`config.mk`:
```
export PLATFORM = asap7
export DESIGN_NAME = dual_fifo_tx_scheduler
export DESIGN_NICKNAME = d
export VERILOG_FILES = /design/src/rtl/dual_fifo_tx_scheduler.sv
export SDC_FILE = /design/constraint.sdc
export NUM_CORES = 1
export LEC_CHECK = 0
export BUFFER_PORTS_ARGS = -buffer_cell BUFx2_ASAP7_75t_R
export CAP_MARGIN = 20
export CELL_PAD_IN_SITES_DETAIL_PLACEMENT = 0
export CELL_PAD_IN_SITES_GLOBAL_PLACEMENT = 1
export CORE_ASPECT_RATIO = 2
export CORE_MARGIN = 1
export CORE_UTILIZATION = 35
export CORNER = TC
export CTS_CLUSTER_SIZE = 20
export DETAILED_ROUTE_END_ITERATION = 12
export PLACE_DENSITY = 0.82
export SETUP_SLACK_MARGIN = 5.0
export SYNTH_ARGS = -nofsm -noshare
export SYNTH_HDL_FRONTEND = slang
export SYNTH_SLANG_ARGS = --single-unit
```
`constraint.sdc`:
```
# times in ps, capacitances in fF
create_clock -name clk -period 280 [get_ports clk]
set_clock_uncertainty 5 [all_clocks]
set_input_delay 28 -clock clk [delete_from_list [all_inputs] [get_ports clk]]
set_output_delay 28 -clock clk [all_outputs]
set_load 5 [all_outputs]
```
`src/rtl/dual_fifo_tx_scheduler.sv`:
```
// Round-robin scheduler that feeds two FIFO channels into one serializer, one burst per grant.
// Optional macro TX_CHANNEL_TAG_EN prefixes every grant with a channel tag word.
`ifndef BUFF_SIZE
`define BUFF_SIZE 8
`endif

module dual_fifo_tx_scheduler #(
  parameter int DATA_W    = `BUFF_SIZE,
  parameter int BURST_LEN = 4
`ifdef TX_CHANNEL_TAG_EN
  , parameter logic [DATA_W-1:0] TAG_BASE = DATA_W'('hF0)
`endif
) (
  input  logic              clk,
  input  logic              rst,
  input  logic              start,
  input  logic              fifo1_empty,
  input  logic [DATA_W-1:0] fifo1_dout,
  output logic              fifo1_rd_en,
  input  logic              fifo2_empty,
  input  logic [DATA_W-1:0] fifo2_dout,
  output logic              fifo2_rd_en,
  output logic [DATA_W-1:0] tx_data,
  output logic              tx_valid,
  input  logic              tx_ready,
  output logic              active_ch,
  output logic              busy
);

  localparam int CNT_W = $clog2(BURST_LEN) + 1;

  typedef enum logic [2:0] {IDLE, ARB, TAG, READ, LATCH, SEND} state_t;

  state_t              state_reg, state_next;
  logic                rr_ptr_reg, rr_ptr_next;
  logic [CNT_W-1:0]    burst_cnt_reg, burst_cnt_next;
  logic                active_ch_reg, active_ch_next;
  logic [DATA_W-1:0]   tx_data_reg, tx_data_next;
  logic                tx_valid_reg, tx_valid_next;

  logic pref_empty, other_empty, grant_ok, grant_ch, active_empty, last_word;

  // Preferred channel first, the other one only if the preferred FIFO is empty.
  assign pref_empty   = rr_ptr_reg ? fifo2_empty : fifo1_empty;
  assign other_empty  = rr_ptr_reg ? fifo1_empty : fifo2_empty;
  assign grant_ok     = !(pref_empty && other_empty);
  assign grant_ch     = pref_empty ? !rr_ptr_reg : rr_ptr_reg;
  assign active_empty = active_ch_reg ? fifo2_empty : fifo1_empty;
  assign last_word    = (burst_cnt_reg == CNT_W'(BURST_LEN - 1)) || active_empty;

  always_comb begin
    state_next     = state_reg;
    rr_ptr_next    = rr_ptr_reg;
    burst_cnt_next = burst_cnt_reg;
    active_ch_next = active_ch_reg;
    tx_data_next   = tx_data_reg;
    tx_valid_next  = tx_valid_reg;
    case (state_reg)
      IDLE: begin
        if (start) state_next = ARB;
      end
      ARB: begin
        if (!start) begin
          state_next = IDLE;
        end else if (grant_ok) begin
          active_ch_next = grant_ch;
          burst_cnt_next = '0;
`ifdef TX_CHANNEL_TAG_EN
          tx_data_next  = TAG_BASE + DATA_W'(grant_ch);
          tx_valid_next = 1'b1;
          state_next    = TAG;
`else
          state_next = READ;
`endif
        end
      end
`ifdef TX_CHANNEL_TAG_EN
      TAG: begin
        if (tx_ready) begin
          tx_valid_next = 1'b0;
          state_next    = start ? READ : IDLE;
        end
      end
`endif
      READ:  state_next = LATCH;
      LATCH: begin
        tx_data_next  = active_ch_reg ? fifo2_dout : fifo1_dout;
        tx_valid_next = 1'b1;
        state_next    = SEND;
      end
      SEND: begin
        if (tx_ready) begin
          tx_valid_next = 1'b0;
          if (!start) begin
            state_next = IDLE;
          end else if (last_word) begin
            rr_ptr_next = !active_ch_reg;
            state_next  = ARB;
          end else begin
            burst_cnt_next = burst_cnt_reg + CNT_W'(1);
            state_next     = READ;
          end
        end
      end
      default: state_next = IDLE;
    endcase
  end

  always_ff @(posedge clk) begin
    if (rst) begin
      state_reg     <= IDLE;
      rr_ptr_reg    <= 1'b0;
      burst_cnt_reg <= '0;
      active_ch_reg <= 1'b0;
      tx_data_reg   <= '0;
      tx_valid_reg  <= 1'b0;
    end else begin
      state_reg     <= state_next;
      rr_ptr_reg    <= rr_ptr_next;
      burst_cnt_reg <= burst_cnt_next;
      active_ch_reg <= active_ch_next;
      tx_data_reg   <= tx_data_next;
      tx_valid_reg  <= tx_valid_next;
    end
  end

  // Pop strobes decode straight from the registered state, so each READ gives one pulse.
  assign fifo1_rd_en = (state_reg == READ) && !active_ch_reg;
  assign fifo2_rd_en = (state_reg == READ) && active_ch_reg;
  assign tx_data     = tx_data_reg;
  assign tx_valid    = tx_valid_reg;
  assign active_ch   = active_ch_reg;
  assign busy        = (state_reg != IDLE) && (state_reg != ARB);

endmodule

```
# After elaboration in Yosys (flattened, before gate mapping)
# Index checks and enable logic that the tools add are counted.
# word_totals
ff_bits	17
word_cells	57
in_bits	22
# classes
reduce_logical	16
bitwise	1
n_mux	20
add_sub_neg	1
n_eq_ne	13
# op_table
cell	count
$mux 3	9
$pmux 3 s5	1
$ne 2x2->1 const B	6
$mux 8	1
$eq 3x2->1 const B	2
$eq 3x3->1 const B	2
$pmux 3 s2	1
$reduce_and 3->1	2
$reduce_and 6->1	1
$mux 1	5
$logic_and 1x1->1	4
$mux 2	2
$reduce_and 4->1	1
$reduce_bool 2->1	2
$add 3x1->3 const B	1
$eq 3x1->1 const B	1
$logic_not 3->1	1
$ne 3x1->1 const B	1
$ne 3x3->1 const B	1
$reduce_bool 3->1	1
$logic_not 1->1	2
$pmux 1 s2	1
$reduce_and 2->1	1
$logic_or 1x1->1	1
$not 1->1	1

# Logic depth before layout (Yosys ltp)
# Gate-level depths: netlist of run 1.
# logic_depth
word_depth	6
ltp_mapped	7

# Worst setup path before layout of run 1
# OpenSTA, ideal clock, no wires.
# synth_timing
kind	flip-flop to flip-flop
from	register state_reg[1]
to	register tx_data_reg[6], in the netlist tx_data[6]
t_arrival_ps	200.4
setup_ps	20.1
period_less_slack_ps	225.5
path_stages_with_launch	7
setup_slack_ps	54.5
n_path_buf	2
path_cell_list	DFFHQNx1 > INVx1 > OR3x1 > BUFx6f > BUFx12f > NAND2x1 > OA211x2
# synth_via
elab_chain_cells	1
# synth_lines
element	line_no	rtl
start, declared	34	state_t state_reg, state_next;
start signal, assigned	118	state_reg <= state_next;
$eq 3x3->1	58	case (state_reg)
end signal, assigned	122	tx_data_reg <= tx_data_next;
end, declared	38	logic [DATA_W-1:0] tx_data_reg, tx_data_next;
# Every way passes these cells.
# A chain may end at the register's enable or synchronous reset.

# Final worst setup path of run 1
# layout_timing
from	register state_reg[1]
to	output fifo2_rd_en
# layout_via
elab_chain_cells	2
# layout_lines
element	line_no	rtl
$eq 3x2->1	129	assign fifo2_rd_en = (state_reg == READ) && active_ch_reg;
$logic_and 1x1->1	129	
end, declared	22	output logic fifo2_rd_en,
# Every way passes these cells.

==> impl_metrics.env, run 1 <==
export IMPL_status="completed"
export IMPL_final_util=0.461
export IMPL_cts_buffers=3
export IMPL_dieArea_sq_um=75.8
export IMPL_fin_crit_ps=265
export IMPL_crit_required_ps=247
export IMPL_power_static_leakage_nw=17.6
export IMPL_viasPerCell=5.51
export IMPL_gp_congestion=0.533
export IMPL_crit_fanout=6
export IMPL_critPathMaxStageDelay_ps=73
export IMPL_cp_slowest_cell="DFFHQNx1"
export IMPL_clockRootBuffer="BUFx2"
export IMPL_peakVddDrop_mv=2.22
export IMPL_cts_tree="built"
export IMPL_cts_buffer_depth=2
export IMPL_p_total_mw=0.132
export IMPL_rows=34
export IMPL_ys_seq_area_frac=0.324
export IMPL_cp_end_kind="output pin"
export IMPL_drcViolationCount=0
export IMPL_num_vias=1256
export IMPL_nets=183
export IMPL_num_io_pins=35
export IMPL_timing_critical_path_buf_inv=2
export IMPL_hpwl_um=260
export IMPL_grt_max_degree=18
export IMPL_fmax_mhz=3770
export IMPL_design_area_sq_um=19.7
export IMPL_max_slew_margin_rel=0.752
export IMPL_routed_wl_m3_um=170
export IMPL_cp_top_family="flip-flops"
export IMPL_ant_nets=0
export IMPL_post_route_period_util=0.947
export IMPL_portBuffers=34
export IMPL_first_pass_iters=2
export IMPL_finalSetupViolCount=0
export IMPL_wirelength_um=319
export IMPL_clkLatencyLatePin_ps=44
export IMPL_initialDrtViolationCount=14
export IMPL_synth_warning_count=1
export IMPL_power_density_nw_per_um2=6740
export IMPL_crit_type="register to output pin"
export IMPL_wl_m2_um=100
export IMPL_synth_area_sq_um=15.3
export IMPL_drive_above_1_share=0.544
export IMPL_crit_arrival_ps=232
export IMPL_rsz0062_at_grt="no"
export IMPL_start_util=0.359
export IMPL_synthToLayoutAreaGrowth_pct=28.4
export IMPL_worstPathCellList="INVx1, AND3x1, AND2x2, BUFx2"
export IMPL_netlist_instances=123
export IMPL_synth_fp_nets=145
export IMPL_synth_distinct_cells=26
export IMPL_wl_m4_um=32
export IMPL_synth_seq_cells=17
export IMPL_finalHoldViolCount=0
export IMPL_critPathLaunchType="register"
export IMPL_cts_sinks=17
export IMPL_fp_dieW_um=6.68
export IMPL_wl_per_cell_um=1.40
export IMPL_grt_pass1_vias=1249
export IMPL_tightest_slew_ps=79.5
export IMPL_place_area_sq_um=19.3
export IMPL_largest_reg_flops=8
export IMPL_gr_total_overflow=0
export IMPL_htree_levels=1
export IMPL_holdCritPathClass="input pin to register"
export IMPL_grt_pass1_wl_um=510
export IMPL_slew_violations=0
export IMPL_antennaDiodeCount=0
export IMPL_grt_usage=0.0531
export IMPL_fin_setup_tns_ps=0
export IMPL_die_h_um=11.4
export IMPL_maxCapViolations=0
export IMPL_design_core_area_sq_um=42.6
export IMPL_clk_pin_slew_ps=30
export IMPL_worst_hold_slack_ps=8.31
export IMPL_synth_area_per_cell_sq_um=0.124
==> logic make-up (layout without fill, tap and decap cells) <==
kind of cell,count (synthesis),count (layout),share of synthesized area
buf+inv,27,64,0.122
simple gates,41,41,0.262
compound gates,38,38,0.292
flops,17,17,0.324
==> final timing paths <==
| check | start | to | slack [ps] | cells past startpoint |
|---|---|---|---|---|
| setup / recovery | state_reg[1] | fifo2_rd_en | 15 | 4 |
| hold / removal | rst | active_ch | 8 | 3 |
| setup reg to reg | state_reg[2] | burst_cnt_reg[1] | 45 | 4 |
| hold reg to reg | tx_valid | tx_valid | 61 | 2 |
==> power breakdown <==
group	switching (mW)	internal (mW)	total, mW	leakage, nW
logic	0.0105	0.0119	0.0224	13.6
clock network	0.0223	0.0146	0.0369	0.273
registers	0.000858	0.0723	0.0731	3.73
==> final cells by class <==
class	instances	area [sq um]
clock buffers	4	0.292
fillers	242	23.0
inverters	20	0.948
multi-input cells	79	8.49
flip-flops and latches	17	4.96
well taps	68	1.98
repair buffers	40	2.99
==> layout by cell type, fill, tap and decap left out <==
| master | n |
|---|---|
| AND4x1 | 2 |
| INVx5 | 1 |
| AND2x2 | 12 |
| AOI221x1 | 1 |
| INVx2 | 1 |
| OR2x2 | 1 |
| AND5x2 | 1 |
| DFFHQNx1 | 17 |
| OA31x2 | 2 |
| NAND2x1 | 10 |
| INVx1 | 18 |
| NOR2x1 | 3 |
| OA211x2 | 13 |
| BUFx3 | 5 |
| AO21x1 | 11 |
| AO31x2 | 1 |
| AND4x2 | 3 |
| OR3x1 | 2 |
| OR4x2 | 3 |
| OR4x1 | 1 |
| AO221x1 | 1 |
| BUFx2 | 39 |
| OA21x2 | 5 |
| AND3x1 | 3 |
| AOI21x1 | 4 |
==> worst register-to-register path: stages, from the launching register on <==
cell and delay (ps):
DFFHQNx1 83, INVx2 31, AND5x2 44, AND4x1 35
OA31x2 28
==> timing repair <==
| item | CTS | global route |
|---|---|---|
| hold endpoints to repair | 2 | 0 |
| resized for setup | 0 | 0 |
| setup buffers | 0 | 0 |
| hold buffers | 1 | 0 |
==> synthesized netlist by cell type (all sizes together) <==
library cell | count | share of area
INV | 20 | 0.062
DFFHQN | 17 | 0.32
OA211 | 13 | 0.099
AND2 | 12 | 0.069
AO21 | 11 | 0.063
NAND2 | 10 | 0.057
BUF | 7 | 0.060
AND4 | 5 | 0.036
OA21 | 5 | 0.033
AOI21 | 4 | 0.030
OR4 | 4 | 0.030
AND3 | 3 | 0.017
NOR2 | 3 | 0.017
OA31 | 2 | 0.029
OR3 | 2 | 0.011
AND5 | 1 | 0.019
AO221 | 1 | 0.0095
AO31 | 1 | 0.015
AOI221 | 1 | 0.013
OR2 | 1 | 0.0057
==> layer usage <==
layer  vias to the layer above  track usage  share of wire
M7                           -            0              0
M6                           0            0              0
M5                           0       0.0249          0.050
M4                          19       0.0194           0.10
M3                          83        0.120           0.53
M2                         655       0.0919           0.31
M1                         499            -              -
==> through the flow <==
stage	setup WS, ps	std cells
detailed placement	46.7	223
global placement	48.8	223
global route	5.14	228
CTS	13.1	228
floorplan	54.5	123
finish	14.9	228
Power figures use the tool's default switching activity.
==> run 2: changes to the inputs <==
--- a/config.mk
+++ b/config.mk
@@ -15,6 +15,7 @@
 export CORNER = TC
 export CTS_CLUSTER_SIZE = 20
 export DETAILED_ROUTE_END_ITERATION = 12
+export GPL_TIMING_DRIVEN = 0
 export PLACE_DENSITY = 0.82
 export SETUP_SLACK_MARGIN = 5.0
 export SYNTH_ARGS = -nofsm -noshare
==> constraint.sdc (replaced) <==
# times in ps, capacitances in fF
create_clock -name clk -period 280 [get_ports clk]
set_clock_uncertainty 5 [all_clocks]
set_input_delay 28 -clock clk [delete_from_list [all_inputs] [get_ports clk]]
set_output_delay 28 -clock clk [all_outputs]
set_load 0.5 [all_outputs]
==> impl_metrics.env, run 2 (same netlist as run 1, synthesis figures left out) <==
export IMPL_clk_pin_slew_ps=31
export IMPL_portBuffers=34
export IMPL_drive_above_1_share=0.549
export IMPL_routed_wl_m3_um=166
export IMPL_crit_required_ps=247
export IMPL_critPathLaunchType="register"
export IMPL_rows=34
export IMPL_cts_resized_gates=0
export IMPL_fmax_mhz=3900
export IMPL_ant_nets=0
export IMPL_grt_max_degree=11
export IMPL_p_total_mw=0.132
export IMPL_postCtsSetupBuffers=0
export IMPL_clkLatencyLatePin_ps=45
export IMPL_power_static_leakage_nw=19.0
export IMPL_r2r_cells=6
export IMPL_wirelength_um=322
export IMPL_design_core_area_sq_um=42.6
export IMPL_rsz0062_at_grt="no"
export IMPL_r2r_setup_slack_ps=43
export IMPL_nets=185
export IMPL_final_cell_mix="BUFx2, INVx1, DFFHQNx1, OA211x2, AND2x2"
export IMPL_cts_buffers=3
export IMPL_holdCritPathClass="input pin to register"
export IMPL_antennaDiodeCount=0
export IMPL_final_common_cell="BUFx2"
export IMPL_clockRootBuffer="BUFx2"
export IMPL_start_util=0.359
export IMPL_initialDrtViolationCount=14
export IMPL_fillers=252
export IMPL_wl_m4_um=31
export IMPL_crit_type="register to output pin"
export IMPL_wl_m2_um=102
export IMPL_grt_pass1_vias=1274
export IMPL_drcViolationCount=0
export IMPL_max_slew_margin_rel=0.820
export IMPL_cts_sinks=17
export IMPL_tightest_slew_ps=57.6
export IMPL_dieArea_sq_um=75.8
export IMPL_hpwl_um=262
export IMPL_worst_hold_slack_ps=5.18
export IMPL_finalHoldViolCount=0
export IMPL_cts_buffer_depth=2
export IMPL_status="completed"
export IMPL_num_io_pins=35
export IMPL_post_route_period_util=0.917
export IMPL_grt_pass1_wl_um=533
export IMPL_num_vias=1206
export IMPL_fp_dieW_um=6.68
export IMPL_htree_levels=1
export IMPL_grt_usage=0.0558
export IMPL_gr_total_overflow=0
export IMPL_first_pass_iters=4
export IMPL_gp_congestion=0.531
export IMPL_maxCapViolations=0
export IMPL_largest_reg_flops=8
export IMPL_cts_tree="built"
export IMPL_cp_end_kind="output pin"
export IMPL_crit_fanout=6
export IMPL_crit_arrival_ps=224
export IMPL_viasPerCell=5.24
export IMPL_power_density_nw_per_um2=6580
export IMPL_fin_setup_tns_ps=0
export IMPL_peakVddDrop_mv=2.75
export IMPL_hold_buffers=1
export IMPL_wl_per_cell_um=1.40
export IMPL_min_delay_path_depth=3
export IMPL_finalSetupViolCount=0
export IMPL_synthToLayoutAreaGrowth_pct=31.5
export IMPL_fin_crit_ps=257
export IMPL_die_h_um=11.4
export IMPL_slew_violations=0
[run 2: cell types whose count changed in the layout (fill, tap and decap cells not counted)]
| cell | delta |
|---|---|
| BUFx12f | +1 |
| BUFx6f | +3 |
| BUFx3 | -5 |
| BUFx2 | +3 |
[run 2: layout make-up]
cell class	instances	area, sq um	area share
buffer	7	0.919	0.0456
clock buffer	4	0.292	0.0145
inverter	20	0.948	0.0471
multi-input combinational	79	8.49	0.421
sequential	17	4.96	0.246
tap	68	1.98	0.0985
timing repair buffer	35	2.55	0.127
[run 2: final timing paths]
path / from / to
worst max-delay path: state_reg[1] / fifo1_rd_en
worst min register to register: tx_valid / tx_valid
worst max register to register: state_reg[1] / tx_data[6]
worst min-delay path: rst / active_ch
[run 2: power by group]
part           total, mW  internal (mW)  switching [mW]
Combinational     0.0221         0.0121         0.00989
Clock             0.0375         0.0146          0.0229
Sequential        0.0729         0.0723        0.000589
[run 2: worst max-delay path: stages, from the launching register on]
cell      delay [ps]
DFFHQNx1          74
INVx1             29
AND3x1            35
AND2x2            23
BUFx2             17
[run 2: metrics by stage]
| step | utilization | area [sq um] | cells | worst slack, ps |
|---|---|---|---|---|
| 2_1_floorplan | - | 15.3 | 123 | 54.5 |
| 3_3_place_gp | 0.464 | 19.8 | 225 | 42.5 |
| 3_5_place_dp | 0.464 | 19.8 | 225 | 41.5 |
| 4_1_cts | 0.472 | 20.1 | 230 | 22.9 |
| 5_1_grt | 0.472 | 20.1 | 230 | 12.2 |
| 6_report | 0.472 | 20.1 | 230 | 23.3 |
[run 2: layer usage]
| layer | vias up | share of wire | global-route usage |
|---|---|---|---|
| M1 | 503 | - | - |
| M2 | 614 | 0.32 | 0.101 |
| M3 | 68 | 0.52 | 0.122 |
| M4 | 21 | 0.096 | 0.0172 |
| M5 | 0 | 0.068 | 0.0294 |
| M6 | 0 | 0 | 0 |
| M7 | - | 0 | 0 |
==> run 3: changes to the inputs <==
--- a/config.mk
+++ b/config.mk
@@ -10,13 +10,12 @@
 export CELL_PAD_IN_SITES_DETAIL_PLACEMENT = 0
 export CELL_PAD_IN_SITES_GLOBAL_PLACEMENT = 1
 export CORE_ASPECT_RATIO = 2
-export CORE_MARGIN = 1
 export CORE_UTILIZATION = 35
 export CORNER = TC
 export CTS_CLUSTER_SIZE = 20
 export DETAILED_ROUTE_END_ITERATION = 12
 export GPL_TIMING_DRIVEN = 0
-export PLACE_DENSITY = 0.82
+export PLACE_DENSITY_LB_ADDON = 0.1
 export SETUP_SLACK_MARGIN = 5.0
 export SYNTH_ARGS = -nofsm -noshare
 export SYNTH_HDL_FRONTEND = slang
==> impl_metrics.env, run 3 (same netlist as run 1, synthesis figures left out) <==
export IMPL_status="completed"
export IMPL_num_io_pins=35
export IMPL_cts_resized_gates=0
export IMPL_crit_required_ps=247
export IMPL_clkLatencyLatePin_ps=47
export IMPL_r2r_cells=6
export IMPL_hpwl_um=271
export IMPL_finalHoldViolCount=0
export IMPL_cts_sinks=17
export IMPL_power_static_leakage_nw=19.2
export IMPL_initialDrtViolationCount=16
export IMPL_startpoint="active_ch"
export IMPL_grt_pass1_wl_um=531
export IMPL_design_core_area_sq_um=42.6
export IMPL_r2r_end="tx_data[6]"
export IMPL_htree_levels=1
export IMPL_gp_congestion=0.514
export IMPL_final_util=0.475
export IMPL_crit_end="fifo2_rd_en"
export IMPL_post_route_period_util=0.922
export IMPL_final_common_cell="BUFx2"
export IMPL_portBuffers=34
export IMPL_pre_cts_ws_ps=42.4
export IMPL_fmax_mhz=3870
export IMPL_multi_input_area_sq_um=8.49
export IMPL_finalSetupViolCount=0
export IMPL_synthToLayoutAreaGrowth_pct=32.4
export IMPL_drcViolationCount=0
export IMPL_gr_total_overflow=0
export IMPL_holdCritPathClass="input pin to register"
export IMPL_postCtsSetupBuffers=0
export IMPL_r2r_setup_slack_ps=45
export IMPL_critPathLaunchType="register"
export IMPL_clk_pin_slew_ps=35
export IMPL_regArea_sq_um=4.96
export IMPL_fin_setup_tns_ps=0
export IMPL_nets=185
export IMPL_final_cell_mix="BUFx2, INVx1, DFFHQNx1, OA211x2, AND2x2"
export IMPL_grt_max_degree=11
export IMPL_grt_pass1_vias=1247
export IMPL_antennaDiodeCount=0
export IMPL_crit_type="register to output pin"
export IMPL_fillers=254
export IMPL_cts_buffers=3
export IMPL_power_density_nw_per_um2=7170
export IMPL_r2r_start="state_reg[1]"
export IMPL_fin_ws_ps=21.9
export IMPL_first_pass_iters=2
export IMPL_maxCapViolations=0
export IMPL_die_h_um=11.4
export IMPL_max_slew_margin_rel=0.821
export IMPL_start_util=0.359
export IMPL_cts_tree="built"
export IMPL_num_vias=1208
export IMPL_rows=34
export IMPL_largest_reg_flops=8
export IMPL_crit_fanout=10
export IMPL_ant_nets=0
export IMPL_crit_arrival_ps=225
export IMPL_clockRootBuffer="BUFx2"
export IMPL_rsz0062_at_grt="no"
export IMPL_tightest_slew_ps=57.4
export IMPL_viasPerCell=5.25
export IMPL_grt_usage=0.0567
export IMPL_wirelength_um=339
export IMPL_fin_crit_ps=258
export IMPL_cp_end_kind="output pin"
export IMPL_fp_dieW_um=6.68
export IMPL_cts_buffer_depth=2
export IMPL_slew_violations=0
export IMPL_wl_per_cell_um=1.47
export IMPL_peakVddDrop_mv=2.94
export IMPL_dieArea_sq_um=75.8
export IMPL_drive_above_1_share=0.549
-- run 3: power by group --
group / internal (mW) / leakage, nW / switching, mW / total, mW
Sequential: 0.0722 / 3.73 / 0.000576 / 0.0728
Combinational: 0.0121 / 15.0 / 0.00995 / 0.0221
Clock: 0.0260 / 0.512 / 0.0244 / 0.0503
Total: 0.110 / 19.2 / 0.0349 / 0.145
-- run 3: through the flow --
stage | power, mW | instances | hold slack, ps | instance area, sq um
6_report | 0.145 | 230 | 3.83 | 20.3
5_1_grt | 0.149 | 230 | 3.24 | 20.3
4_1_cts | 0.146 | 230 | 4.72 | 20.3
3_5_place_dp | 0.0980 | 225 | 46.0 | 19.8
3_3_place_gp | 0.0978 | 225 | 45.5 | 19.8
2_1_floorplan | 0.0894 | 123 | 17.7 | 15.3
-- run 3: worst max-delay path, cell delays in order (launching register included) --
cell and delay, ps:
DFFHQNx1 66, INVx1 24, BUFx2 39, AND2x2 28, BUFx2 18
-- run 3: per-layer routing --
metal	global-route usage	wire length [um]	part of all wire	vias up
M1	-	-	-	503
M2	0.0969	112	0.33	631
M3	0.129	182	0.54	53
M4	0.0183	23	0.068	21
M5	0.0288	20	0.059	0
M6	0	0	0	0
M7	0	0	0	-
-- run 3: final cells by class --
cell class / count / area share
buffer: 7 / 0.0453
inverter: 20 / 0.0468
tap: 68 / 0.0978
clock buffer: 4 / 0.0209
multi-input combinational: 79 / 0.419
sequential: 17 / 0.245
timing repair buffer: 35 / 0.126
-- run 3: repair_timing --
action | in CTS | in global routing
endpoints found under the setup margin | 0 | 0
endpoints found under the hold margin | 2 | 0
hold buffers | 1 | 0
-- run 3: how the worst min path moves through the flow --
| stage | slack (ps) | depth (start not counted) | start | to |
|---|---|---|---|---|
| 3_5_place_dp | 46 | 2 | rst | tx_valid |
| 6_report | 4 | 3 | rst | active_ch |
| 5_1_grt | 3 | 3 | rst | active_ch |
| 4_1_cts | 5 | 3 | rst | active_ch |
| 3_3_place_gp | 45 | 2 | rst | tx_valid |
| 2_1_floorplan | 18 | 1 | rst | active_ch |
